File: config.mk
export PLATFORM = asap7
export DESIGN_NAME = quad_decoder
export DESIGN_NICKNAME = d
export VERILOG_FILES = /design/src/rtl/rgb_pkg.sv /design/src/rtl/quad_classify.sv /design/src/rtl/quad_decoder.sv
export SDC_FILE = /design/constraint.sdc
export NUM_CORES = 1
export LEC_CHECK = 0
export BUFFER_PORTS_ARGS = -buffer_cell BUFx2_ASAP7_75t_R
export CAP_MARGIN = 10
export CORE_MARGIN = 2.5
export CORE_UTILIZATION = 25
export CORNER = BC
export DETAILED_ROUTE_END_ITERATION = 8
export HOLD_SLACK_MARGIN = 5.0
export PLACE_DENSITY_LB_ADDON = 0.25
export RECOVER_POWER = 50
export SYNTH_ARGS = -nofsm -noshare
export SYNTH_HDL_FRONTEND = slang
export SYNTH_SLANG_ARGS = --single-unit
File: constraint.sdc
# times in ps, capacitances in fF
create_clock -name clk -period 320 [get_ports clk]
set_input_delay 64 -clock clk [delete_from_list [all_inputs] [get_ports clk]]
set_output_delay 64 -clock clk [all_outputs]
set_load 5 [all_outputs]
File: src/rtl/rgb_pkg.sv
// Shared definitions for the RGB channel encoder path: phase constants,
// the transition class and the clockwise-successor helper.
package rgb_pkg;

  localparam logic [1:0] PH_00 = 2'b00;
  localparam logic [1:0] PH_10 = 2'b10;
  localparam logic [1:0] PH_11 = 2'b11;
  localparam logic [1:0] PH_01 = 2'b01;

  typedef enum logic [1:0] {
    TR_NONE,
    TR_CW,
    TR_CCW,
    TR_ILLEGAL
  } trans_e;

  // Phase that follows the given one after a single clockwise edge: 00 -> 10 -> 11 -> 01 -> 00.
  function automatic logic [1:0] cw_next(input logic [1:0] ph);
    logic [1:0] nxt;
    case (ph)
      PH_00:   nxt = PH_10;
      PH_10:   nxt = PH_11;
      PH_11:   nxt = PH_01;
      default: nxt = PH_00;
    endcase
    return nxt;
  endfunction

endpackage

File: src/rtl/quad_classify.sv
// Combinational classifier of one step between two consecutive phase samples.
module quad_classify
  import rgb_pkg::*;
(
  input  logic [1:0] i_ab_p,
  input  logic [1:0] i_ab_q,
  output trans_e     o_trans
);

  // Anything that is neither a hold nor a single Gray step either way is illegal.
  always_comb begin
    o_trans = TR_ILLEGAL;
    if (i_ab_p == i_ab_q) begin
      o_trans = TR_NONE;
    end else if (i_ab_q == cw_next(i_ab_p)) begin
      o_trans = TR_CW;
    end else if (i_ab_p == cw_next(i_ab_q)) begin
      o_trans = TR_CCW;
    end
  end

endmodule

File: src/rtl/quad_decoder.sv
// Quadrature decoder: accumulates Gray-code edges into detents and moves a
// WIDTH-bit channel value by STEP per detent, saturating or wrapping.
module quad_decoder
  import rgb_pkg::*;
#(
  parameter int WIDTH            = 8,
  parameter int STEP             = 1,
  parameter int EDGES_PER_DETENT = 4,
  parameter int WRAP             = 0,
  parameter int INIT             = 0
) (
  input  logic             clk,
  input  logic             reset,
  input  logic             enc_a,
  input  logic             enc_b,
  input  logic             clear,
  output logic [WIDTH-1:0] value,
  output logic             up_pulse,
  output logic             down_pulse,
  output logic             err_pulse
);

  // Elaboration-time sanity checks on the parameter set.
  if (EDGES_PER_DETENT != 1 && EDGES_PER_DETENT != 2 && EDGES_PER_DETENT != 4) begin : g_bad_epd
    $error("quad_decoder: EDGES_PER_DETENT must be 1, 2 or 4");
  end
  if (STEP < 1 || (WIDTH < 31 && STEP >= (1 << WIDTH))) begin : g_bad_step
    $error("quad_decoder: STEP out of range");
  end
  if (INIT < 0 || (WIDTH < 31 && INIT >= (1 << WIDTH))) begin : g_bad_init
    $error("quad_decoder: INIT does not fit in WIDTH bits");
  end

  localparam logic signed [3:0] EDGES_POS = 4'(EDGES_PER_DETENT);
  localparam logic signed [3:0] EDGES_NEG = -EDGES_POS;
  localparam logic [WIDTH:0]    STEP_X    = (WIDTH+1)'(STEP);
  localparam logic [WIDTH-1:0]  INIT_V    = WIDTH'(INIT);

  logic [1:0]        r_ab_q;
  logic [1:0]        r_ab_p;
  logic              r_primed;
  logic signed [3:0] r_sub;
  logic [WIDTH-1:0]  r_value;
  logic              r_up;
  logic              r_down;
  logic              r_err;

  trans_e            w_trans;
  logic [WIDTH:0]    w_sum;
  logic [WIDTH:0]    w_diff;
  logic [WIDTH-1:0]  w_val_up;
  logic [WIDTH-1:0]  w_val_dn;
  logic signed [3:0] w_sub_inc;
  logic signed [3:0] w_sub_dec;

  quad_classify u_classify (
    .i_ab_p  (r_ab_p),
    .i_ab_q  (r_ab_q),
    .o_trans (w_trans)
  );

  // Candidate values one step up/down; the extra top bit flags carry or borrow.
  always_comb begin
    w_sum     = {1'b0, r_value} + STEP_X;
    w_diff    = {1'b0, r_value} - STEP_X;
    w_val_up  = (WRAP == 0 && w_sum[WIDTH])  ? '1 : w_sum[WIDTH-1:0];
    w_val_dn  = (WRAP == 0 && w_diff[WIDTH]) ? '0 : w_diff[WIDTH-1:0];
    w_sub_inc = r_sub + 4'sd1;
    w_sub_dec = r_sub - 4'sd1;
  end

  // Phase pipeline, priming, sub-count, value update and one-cycle pulses.
  always_ff @(posedge clk) begin
    if (reset) begin
      r_ab_q   <= PH_00;
      r_ab_p   <= PH_00;
      r_primed <= 1'b0;
      r_sub    <= '0;
      r_value  <= INIT_V;
      r_up     <= 1'b0;
      r_down   <= 1'b0;
      r_err    <= 1'b0;
    end else begin
      r_ab_q <= {enc_a, enc_b};
      r_up   <= 1'b0;
      r_down <= 1'b0;
      r_err  <= 1'b0;
      if (!r_primed) begin
        r_ab_p   <= {enc_a, enc_b};
        r_primed <= 1'b1;
      end else begin
        r_ab_p <= r_ab_q;
        case (w_trans)
          TR_CW: begin
            if (w_sub_inc == EDGES_POS) begin
              r_sub   <= '0;
              r_up    <= 1'b1;
              r_value <= w_val_up;
            end else begin
              r_sub <= w_sub_inc;
            end
          end
          TR_CCW: begin
            if (w_sub_dec == EDGES_NEG) begin
              r_sub   <= '0;
              r_down  <= 1'b1;
              r_value <= w_val_dn;
            end else begin
              r_sub <= w_sub_dec;
            end
          end
          TR_ILLEGAL: begin
            r_sub <= '0;
            r_err <= 1'b1;
          end
          default: ;
        endcase
      end
      if (clear) begin
        r_value <= INIT_V;
        r_sub   <= '0;
      end
    end
  end

  assign value      = r_value;
  assign up_pulse   = r_up;
  assign down_pulse = r_down;
  assign err_pulse  = r_err;

endmodule

==> results of run 1 <==
-- stage by stage --
stage          setup WS [ps]  cells  cell area, um^2  util [%]
2_1_floorplan          113.4    164            20.31         -
3_3_place_gp           92.68    234            22.09     28.52
3_5_place_dp           90.91    234            22.09     28.52
4_1_cts                92.80    238            22.38     28.90
5_1_grt                87.10    238            22.32     28.82
6_report               96.17    238            22.32     28.82
-- final cells by class --
class | instances | area (um^2) | share of cell area, %
Inverter | 22 | 0.9769 | 4.376
Timing Repair Buffer | 15 | 1.094 | 4.899
Clock buffer | 3 | 0.2187 | 0.9798
Tap cell | 64 | 1.866 | 8.361
Sequential cell | 20 | 5.832 | 26.13
Multi-Input combinational cell | 113 | 12.26 | 54.93
Clock inverter | 1 | 0.07290 | 0.3266
-- flip-flops by register name, indices dropped and copies added, names as in the netlist --
name	count
down_pulse	1
r_ab_q	2
value	8
r_sub	4
up_pulse	1
r_ab_p	2
r_primed	1
err_pulse	1
-- critical path, cell delays in order (launching register included) --
cell and delay [ps]:
DFFHQNx1 57, XNOR2x1 28, NAND2x2 24, OR2x2 22
AO21x2 35, OR3x4 25, AND4x2 25
-- cell usage in the layout (no fill, tap or decap), types with 2 or more instances in the layout --
master	netlist	final
AND4x1	3	3
AO32x1	3	3
OR2x2	6	6
OR3x1	7	7
OA21x2	8	8
AOI21x1	3	3
BUFx2	1	18
AO221x1	3	3
XNOR2x2	6	6
AND3x1	9	9
OR3x2	2	2
OR3x4	2	2
OR4x1	4	4
AO21x1	7	7
AND3x2	2	2
AND2x2	4	5
OA211x2	6	6
INVx1	21	21
NOR2x1	4	4
NAND2x1	16	16
DFFHQNx1	20	20
OAI21x1	4	4
-- kinds of logic (layout without fill, tap and decap cells) --
kind of cell / Yosys count / after routing
xor+xnor: 9 / 9
simple gates: 67 / 67
compound gates: 37 / 37
buf+inv: 31 / 41
flops: 20 / 20
-- where the power goes --
group / leakage, nW / internal, mW / total [mW] / switching, mW
Combinational: 10.6 / 0.0147 / 0.0313 / 0.0166
Clock: 0.179 / 0.0146 / 0.0478 / 0.0331
Sequential: 3.26 / 0.0960 / 0.101 / 0.00476
-- per-layer routing --
metal  vias to the layer above  share of wire (%)
M1                         583                  -
M2                         738                 47
M3                          45                 44
M4                          10                7.0
M5                           0                1.1
M6                           0                  0
M7                           -                  0
-- worst min-delay path by stage --
stage                     depth (start not counted)  slack, ps                    end                  start
after global placement                            2         56   err_pulse$_SDFF_PP0_       r_primed$_DFF_P_
after CTS                                         2         37   r_ab_q[1]$_SDFF_PP0_                  enc_a
final                                             2         38   r_ab_q[1]$_SDFF_PP0_                  enc_a
after floorplan                                   2         52    up_pulse$_SDFF_PP0_       r_primed$_DFF_P_
after global routing                              2         36   r_ab_q[1]$_SDFF_PP0_                  enc_a
after detailed placement                          2         56  value[2]$_SDFFE_PP0P_  value[2]$_SDFFE_PP0P_
==> summary.txt, run 1 <==
Status
  • Outcome: finished, final reports clean

Synth
  • Ys async rst share: 0%
  • Yosys cell types: 39
  • Main synth FF type: DFFHQNx1
  • Compound-Gate Fraction of Synth Area: 20.82%
  • Simple-gate share of the synthesized area: ~33%
  • Dominant cells by area after synthesis: DFFHQNx1 (29%), NAND2x1 (6.9%), XNOR2x2 (4.7%)
  • Leading area contributor after synthesis: DFFHQNx1
  • Largest family of logic cells by synthesized area: simple AND/OR/NAND/NOR gates
  • Post-Syn Area: slightly above 20 um^2
  • Mapped Avg Cell Area: ~0.12 um^2
  • Ys Warns: 1
  • Syn_nets: between 150 and 200
  • Seq/Total Area, Yosys: approximately 29%
  • Most numerous cell in the Yosys netlist: INVx1
  • Synth top cells by count: INVx1 (21), DFFHQNx1 (20), NAND2x1 (16)
  • Adder-Cell Fraction of Synth Area: 0%
  • Cells after Synth: between 150 and 200
  • Share of the synthesized area in the top cell type: between 20% and 30%
  • XOR/XNOR Fraction of Synth Area: 7.251%
  • Yosys reg bits: 20

Floorplan
  • # rows: 32
  • Full die area: approximately 200 um^2
  • # IOs: 16
  • Chip height: about 14 um
  • Die width: between 10 and 15 um
  • Core Box Area: roughly 77 um^2
  • Initial core utilization: between 20% and 30%

Global routing
  • First-pass GRT wire length: between 500 and 600 um
  • M2 Use GR: around 5.5%
  • Gr ovfl total: 0
  • GR Util M4: under 10%
  • Largest net degree at the start of global routing: 17
  • Total Routing Usage GR: around 2.3%
  • M3 usage: under 10%
  • Top Usage Layer GRT: M2
  • Vias in the first global route: ~1,300

Power
  • Power density over the cells: 8054 mW/mm^2
  • Leak pwr: between 10 and 15 nW
  • VDD IR-drop max: ~1.6 mV
  • Power Total: between 0.15 and 0.2 mW

Clock network
  • Root buffer cell: BUFx2
  • TritonCTS Sinks: 20
  • Num CTS Buffers: 3
  • Clock Path Buffers: 2
  • Post_cts resized: 0
  • H-tree levels: 1
  • Clock-pin slew of the registers on the worst-case setup and hold paths: around 29 ps
  • CTS tree: done
  • Post-CTS Setup Inserts: 0
  • Clock latency on the worst-skew pair: 36 ps
  • Cts-stage hold buffer count: 0

Run
  • Max Cap Viol: 0

Timing
  • Fin crit period: approximately 220 ps
  • Setup TNS: 0 ps
  • Finish-stage setup viols: 0
  • Max_slew headroom: 77.29%
  • Skew final: around 3 ps
  • RSZ-0062 raised after global routing: no
  • Hold WS: between 30 and 40 ps
  • Count of final hold-check violations: 0
  • Final period util: a little over two thirds
  • Top achievable clock speed: roughly 4500 MHz
  • Pins Over Slew Limit: 0
  • Worst-margin pin slew: 72.67 ps

Hold path
  • Worst Hold Class: in -> reg

Worst setup path
  • R2R Path Start: r_ab_q[1]$_SDFF_PP0_
  • WP data arrival: ~250 ps
  • Max FO, Critical Path: 16
  • Worst setup EP type: flip-flop
  • Critical R2R Capture: value[7]$_SDFFE_PP0P_
  • Origin of the worst setup path: r_ab_q[1]$_SDFF_PP0_
  • Reg-to-reg slack, setup: approximately 96 ps
  • Worst setup SP type: flip-flop
  • CP required: 350 ps
  • Worst setup path end: value[7]$_SDFFE_PP0P_
  • Crit Path Class: reg -> reg
  • Register-to-Register Path Depth: 6

Cells and area
  • Area growth syn-to-layout: 9.906%
  • Share of cells above drive strength 1: between 30% and 40%
  • Antenna cells: 0
  • Fin nets: 180
  • Filler cells: 359

Routing
  • Post-route ant nets: 0
  • Drt wl/cell: 1.555 um
  • Routed via count: 1,376
  • Drt drc: 0
  • Via density: 5.782
  • First-pass iteration count of the detailed router: 4
  • M3 WL post-DR: roughly 160 um
  • Total wire length: between 300 and 400 um
  • Initial DRC count: 47
  • WL M4: 26 um
  • WL M2: 174 um

Placed design
  • GPL Wtd Cong: approximately 0.53
  • Port bufs: 15
  • DPL Wire Length: 277.5 um
Power figures use the tool's default switching activity.
==> run 2, diff against run 1 <==
Clock period 320 ps to 215 ps, I/O delays scaled along.
==> run 2 against run 1 <==
Worst hold slack lost 21 ps. Fmax grew 11%. Register-to-register slack lost 82 ps. Final cell count grew 6.7%. Flip-flop and latch count is the same. Critical path depth is the same. First-iteration DRC count shrank 6.4%. Critical path type unchanged. Cell area grew 6.3%. Global-route usage grew 0.076 points.
==> summary.txt, run 2 (synthesis gave the netlist of run 1 again) <==
Status
  • Outcome: finished, final reports clean

Timing
  • Top achievable clock speed: around 5000 MHz
  • Fin crit period: about 200 ps
  • Finish-stage setup viols: 0
  • RSZ-0062 raised after global routing: no
  • Setup TNS: 0 ps
  • Setup slack after layout: 14.23 ps
  • Max_slew headroom: between 70% and 80%
  • Pins Over Slew Limit: 0
  • Worst-margin pin slew: about 64 ps
  • Skew final: 3.893 ps
  • Count of final hold-check violations: 0
  • Final period util: between 90% and 100%

Worst setup path
  • Worst setup SP type: flip-flop
  • Crit Path Class: reg -> reg
  • Worst setup EP type: flip-flop
  • WP data arrival: between 200 and 250 ps
  • CP required: 253 ps
  • Max FO, Critical Path: 16
  • Register-to-Register Path Depth: 6

Placed design
  • Dpl ws: between 10 and 15 ps
  • GPL Wtd Cong: around 0.56
  • DPL Wire Length: between 200 and 300 um
  • Port bufs: 15

Cells and area
  • Flip-flop count of the largest register after layout: 8
  • Fin nets: between 150 and 200
  • Antenna cells: 0
  • Share of cells above drive strength 1: a little over two fifths
  • Area growth syn-to-layout: 16.87%
  • Filler cells: between 300 and 400
  • Commonest cells after routing, fill and taps aside: INVx1 (21), BUFx2 (21), DFFHQNx1 (20)
  • Multi-input gate area: around 12 um^2
  • Reg area: just under 6 um^2

Routing
  • WL M2: 174 um
  • M3 WL post-DR: approximately 160 um
  • Drt drc: 0
  • WL M4: between 30 and 40 um
  • Drt wl/cell: between 1 and 1.5 um
  • Via density: roughly 5.7
  • Total wire length: about 380 um
  • Top routing layer in use: M5
  • Initial DRC count: 44
  • Routed via count: about 1,400
  • Post-route ant nets: 0
  • First-pass iteration count of the detailed router: 4

Power
  • Switching Fraction: 29.75%
  • Logic pwr share: between 20 and 25%
  • Clk network pwr share: about a quarter
  • VDD IR-drop max: about 3.3 mV
  • Leak pwr: roughly 16 nW
  • Sequential fraction of design power: roughly 54%
  • Power Total: about 0.27 mW
  • Power density over the cells: roughly 11,000 mW/mm^2
  • P_int: roughly 0.19 mW
  • Sw power: about 0.081 mW

Clock network
  • Clock latency on the worst-skew pair: around 36 ps
  • Cts-stage hold buffer count: 0
  • TritonCTS Sinks: 20
  • Num CTS Buffers: 3
  • Root buffer cell: BUFx2
  • CTS tree: done
  • Clock Path Buffers: 2
  • Post-CTS Setup Inserts: 0
  • H-tree levels: 1
  • Post_cts resized: 0
  • Clock-pin slew of the registers on the worst-case setup and hold paths: around 29 ps

Floorplan
  • Chip height: 14.01 um
  • Full die area: between 150 and 200 um^2
  • # IOs: 16
  • Die width: 14.01 um
  • Initial core utilization: 26.22%
  • # rows: 32
  • Core Box Area: around 77 um^2

Run
  • Max Cap Viol: 0

Global routing
  • Vias in the first global route: ~1,300
  • First-pass GRT wire length: just over 600 um
  • Total Routing Usage GR: between 2 and 2.5%
  • Gr ovfl total: 0
  • Largest net degree at the start of global routing: 17

Hold path
  • Worst Hold Depth: 2
  • Worst Hold Class: in -> reg
run 2: changes by cell type in the layout (fill, tap and decap cells not counted), sizes merged:
| cell | change |
|---|---|
| BUF | +16 |
run 2: worst paths after layout:
kind	end	slack, ps	start
min	r_ab_q[1]$_SDFF_PP0_	17	enc_a
max	value[7]$_SDFFE_PP0P_	14	r_sub[2]$_SDFFE_PP0P_
max reg2reg	value[7]$_SDFFE_PP0P_	14	r_sub[2]$_SDFFE_PP0P_
min reg2reg	err_pulse$_SDFF_PP0_	58	r_primed$_DFF_P_
run 2: power by group through the flow:
stage	clock, mW	combinational, mW	sequential (mW)
2_1_floorplan	0	0.0444	0.153
3_3_place_gp	0	0.0572	0.152
3_5_place_dp	0	0.0564	0.152
4_1_cts	0.0717	0.0566	0.147
5_1_grt	0.0751	0.0591	0.147
6_report	0.0690	0.0562	0.147
run 2: routing by layer:
| metal | track usage (%) | vias up |
|---|---|---|
| M7 | 0 | - |
| M6 | 0 | 0 |
| M5 | 0.2668 | 0 |
| M4 | 1.310 | 11 |
| M3 | 4.243 | 64 |
| M2 | 5.745 | 754 |
| M1 | - | 614 |
run 2: layout make-up:
type	count	area share (%)
tap	64	7.862
clock inverter	1	0.3071
sequential	20	24.57
multi-input combinational	113	51.90
clock buffer	3	0.9214
inverter	22	4.115
timing repair buffer	31	10.32
run 2: through the flow:
| step | utilization [%] | hold slack, ps | instance area [um^2] | std cells |
|---|---|---|---|---|
| after global placement | 30.33 | 57.44 | 23.49 | 250 |
| after floorplan | - | 40.91 | 20.31 | 164 |
| final | 30.65 | 16.80 | 23.74 | 254 |
| after global routing | 30.65 | 15.12 | 23.74 | 254 |
| after detailed placement | 30.33 | 57.50 | 23.49 | 250 |
| after CTS | 30.70 | 16.10 | 23.78 | 254 |
run 2: worst max-delay path: stages, from the launching register on:
cell	delay, ps
DFFHQNx1	41
BUFx2	21
OR4x2	34
OR2x2	19
AO21x2	35
OR3x4	38
AND4x2	14
==> run 3, diff against run 2 <==
Settings changed: PLACE_DENSITY_LB_ADDON 0.25 to unset.
==> run 3 against run 2 <==
Non-clock buffer count is 1 higher. Via count rose by 3.5%. Register-to-register slack about the same. Critical path depth unchanged. Worst hold slack better by 2.7 ps. Clock-buffer cell count is the same. Final cell count is the same. Wire length shrank 3.2%. Utilization up 0.11 points. Combinational power is 2% lower. Critical path type unchanged. Critical endpoint unchanged.
==> summary.txt, run 3 (synthesis gave the netlist of run 1 again) <==
Global routing
  • First-pass GRT wire length: 607 um
  • Total Routing Usage GR: 2.309%
  • Largest net degree at the start of global routing: 16
  • Vias in the first global route: roughly 1,400
  • Gr ovfl total: 0

Worst setup path
  • CP bufs+invs: 1
  • Worst setup EP type: flip-flop
  • Worst-path cell chain: OR4x2 -> OR2x2 -> AO21x2 -> BUFx6f -> OAI21x1 -> AND4x2
  • Max FO, Critical Path: 15
  • Worst setup SP type: flip-flop
  • Crit Path Class: reg -> reg
  • Crit-path slowest cell: DFFHQNx1
  • CP peak stage delay: 60 ps
  • CP required: 242 ps
  • WP data arrival: 226 ps
  • Cell family with most CP delay: simple AND/OR/NAND/NOR gates

Power
  • VDD IR-drop max: approximately 2.4 mV
  • Leak pwr: ~16 nW
  • Power Total: ~0.26 mW
  • Power density over the cells: 11,070 mW/mm^2

Cells and area
  • Area growth syn-to-layout: 17.30%
  • Most common cell after layout, fill and taps aside: INVx1
  • Fin nets: ~200
  • Commonest cells after routing, fill and taps aside: INVx1 (21), BUFx2 (20), DFFHQNx1 (20)
  • Flip-flop count of the largest register after layout: 8
  • Antenna cells: 0
  • Share of cells above drive strength 1: roughly 43%

Timing
  • Setup slack after layout: ~16 ps
  • Pins Over Slew Limit: 0
  • Finish-stage setup viols: 0
  • Final period util: 92.70%
  • Worst-margin pin slew: 66.70 ps
  • Count of final hold-check violations: 0
  • Max_slew headroom: between 70% and 80%
  • Fin crit period: ~200 ps
  • Top achievable clock speed: approximately 5000 MHz
  • Setup TNS: 0 ps
  • Skew final: between 2 and 2.5 ps
  • RSZ-0062 raised after global routing: no
  • Hold WS: roughly 20 ps

Floorplan
  • Core Box Area: roughly 77 um^2
  • Full die area: slightly below 200 um^2
  • # IOs: 16
  • Initial core utilization: 26.22%
  • # rows: 32
  • Chip height: 14.01 um
  • Die width: 14.01 um

Placed design
  • Port bufs: 15
  • DPL Wire Length: about 300 um
  • Dpl ws: ~15 ps
  • GPL Wtd Cong: between 0.5 and 0.6

Clock network
  • Root buffer cell: BUFx2
  • Clock latency on the worst-skew pair: 34 ps
  • H-tree levels: 1
  • Num CTS Buffers: 3
  • Clock-pin slew of the registers on the worst-case setup and hold paths: 25 ps
  • TritonCTS Sinks: 20
  • CTS tree: done
  • Cts-stage hold buffer count: 0
  • Post_cts resized: 0
  • Post-CTS Setup Inserts: 0
  • Clock Path Buffers: 2

Routing
  • Drt drc: 0
  • Post-route ant nets: 0
  • Total wire length: around 370 um
  • Via density: 5.882
  • Initial DRC count: 20
  • Drt wl/cell: approximately 1.4 um
  • First-pass iteration count of the detailed router: 4
  • Routed via count: between 1,000 and 1,500

Hold path
  • Worst Hold Class: in -> reg

Status
  • Outcome: finished, final reports clean

Run
  • Max Cap Viol: 0
-- run 3: cell types whose count changed in the layout (fill, tap and decap cells not counted) --
cell | before | now
INVx3 | 1 | 0
BUFx2 | 21 | 20
BUFx6f | 0 | 1
BUFx3 | 13 | 14
-- run 3: worst paths after layout --
kind | startpoint | end | slack [ps] | depth (start not counted)
setup / recovery | r_sub[0]$_SDFFE_PP0P_ | value[7]$_SDFFE_PP0P_ | 16 | 6
hold / removal | enc_a | r_ab_q[1]$_SDFF_PP0_ | 20 | 2
setup reg to reg | r_sub[0]$_SDFFE_PP0P_ | value[7]$_SDFFE_PP0P_ | 16 | 6
hold reg to reg | r_primed$_DFF_P_ | err_pulse$_SDFF_PP0_ | 57 | 2
-- run 3: report_power, final --
part	leakage (nW)	switching (mW)	internal (mW)
clock	0.130	0.0427	0.0192
combinational	13.1	0.0288	0.0261
sequential	3.26	0.00418	0.143
-- run 3: per-layer routing --
layer  vias to the layer above  wire (um)  GRT usage [%]
M5                           0          5         0.2463
M3                          80        177          4.702
M4                          11         31          1.128
M7                           -          0              0
M1                         616          -              -
M2                         787        151          5.047
M6                           0          0              0
-- run 3: cell type report --
cell class / count / area [um^2]
Multi-Input combinational cell: 113 / 12.32
Clock buffer: 3 / 0.2187
Timing Repair Buffer: 32 / 2.610
Inverter: 22 / 0.9769
Sequential cell: 20 / 5.832
Tap cell: 64 / 1.866
Fill cell: 361 / 53.63
-- run 3: stage by stage --
step	utilization, %	area [um^2]	std cells
2_1_floorplan	-	20.31	164
3_3_place_gp	30.52	23.63	251
3_5_place_dp	30.52	23.63	251
4_1_cts	30.80	23.85	254
5_1_grt	30.76	23.82	254
6_report	30.76	23.82	254
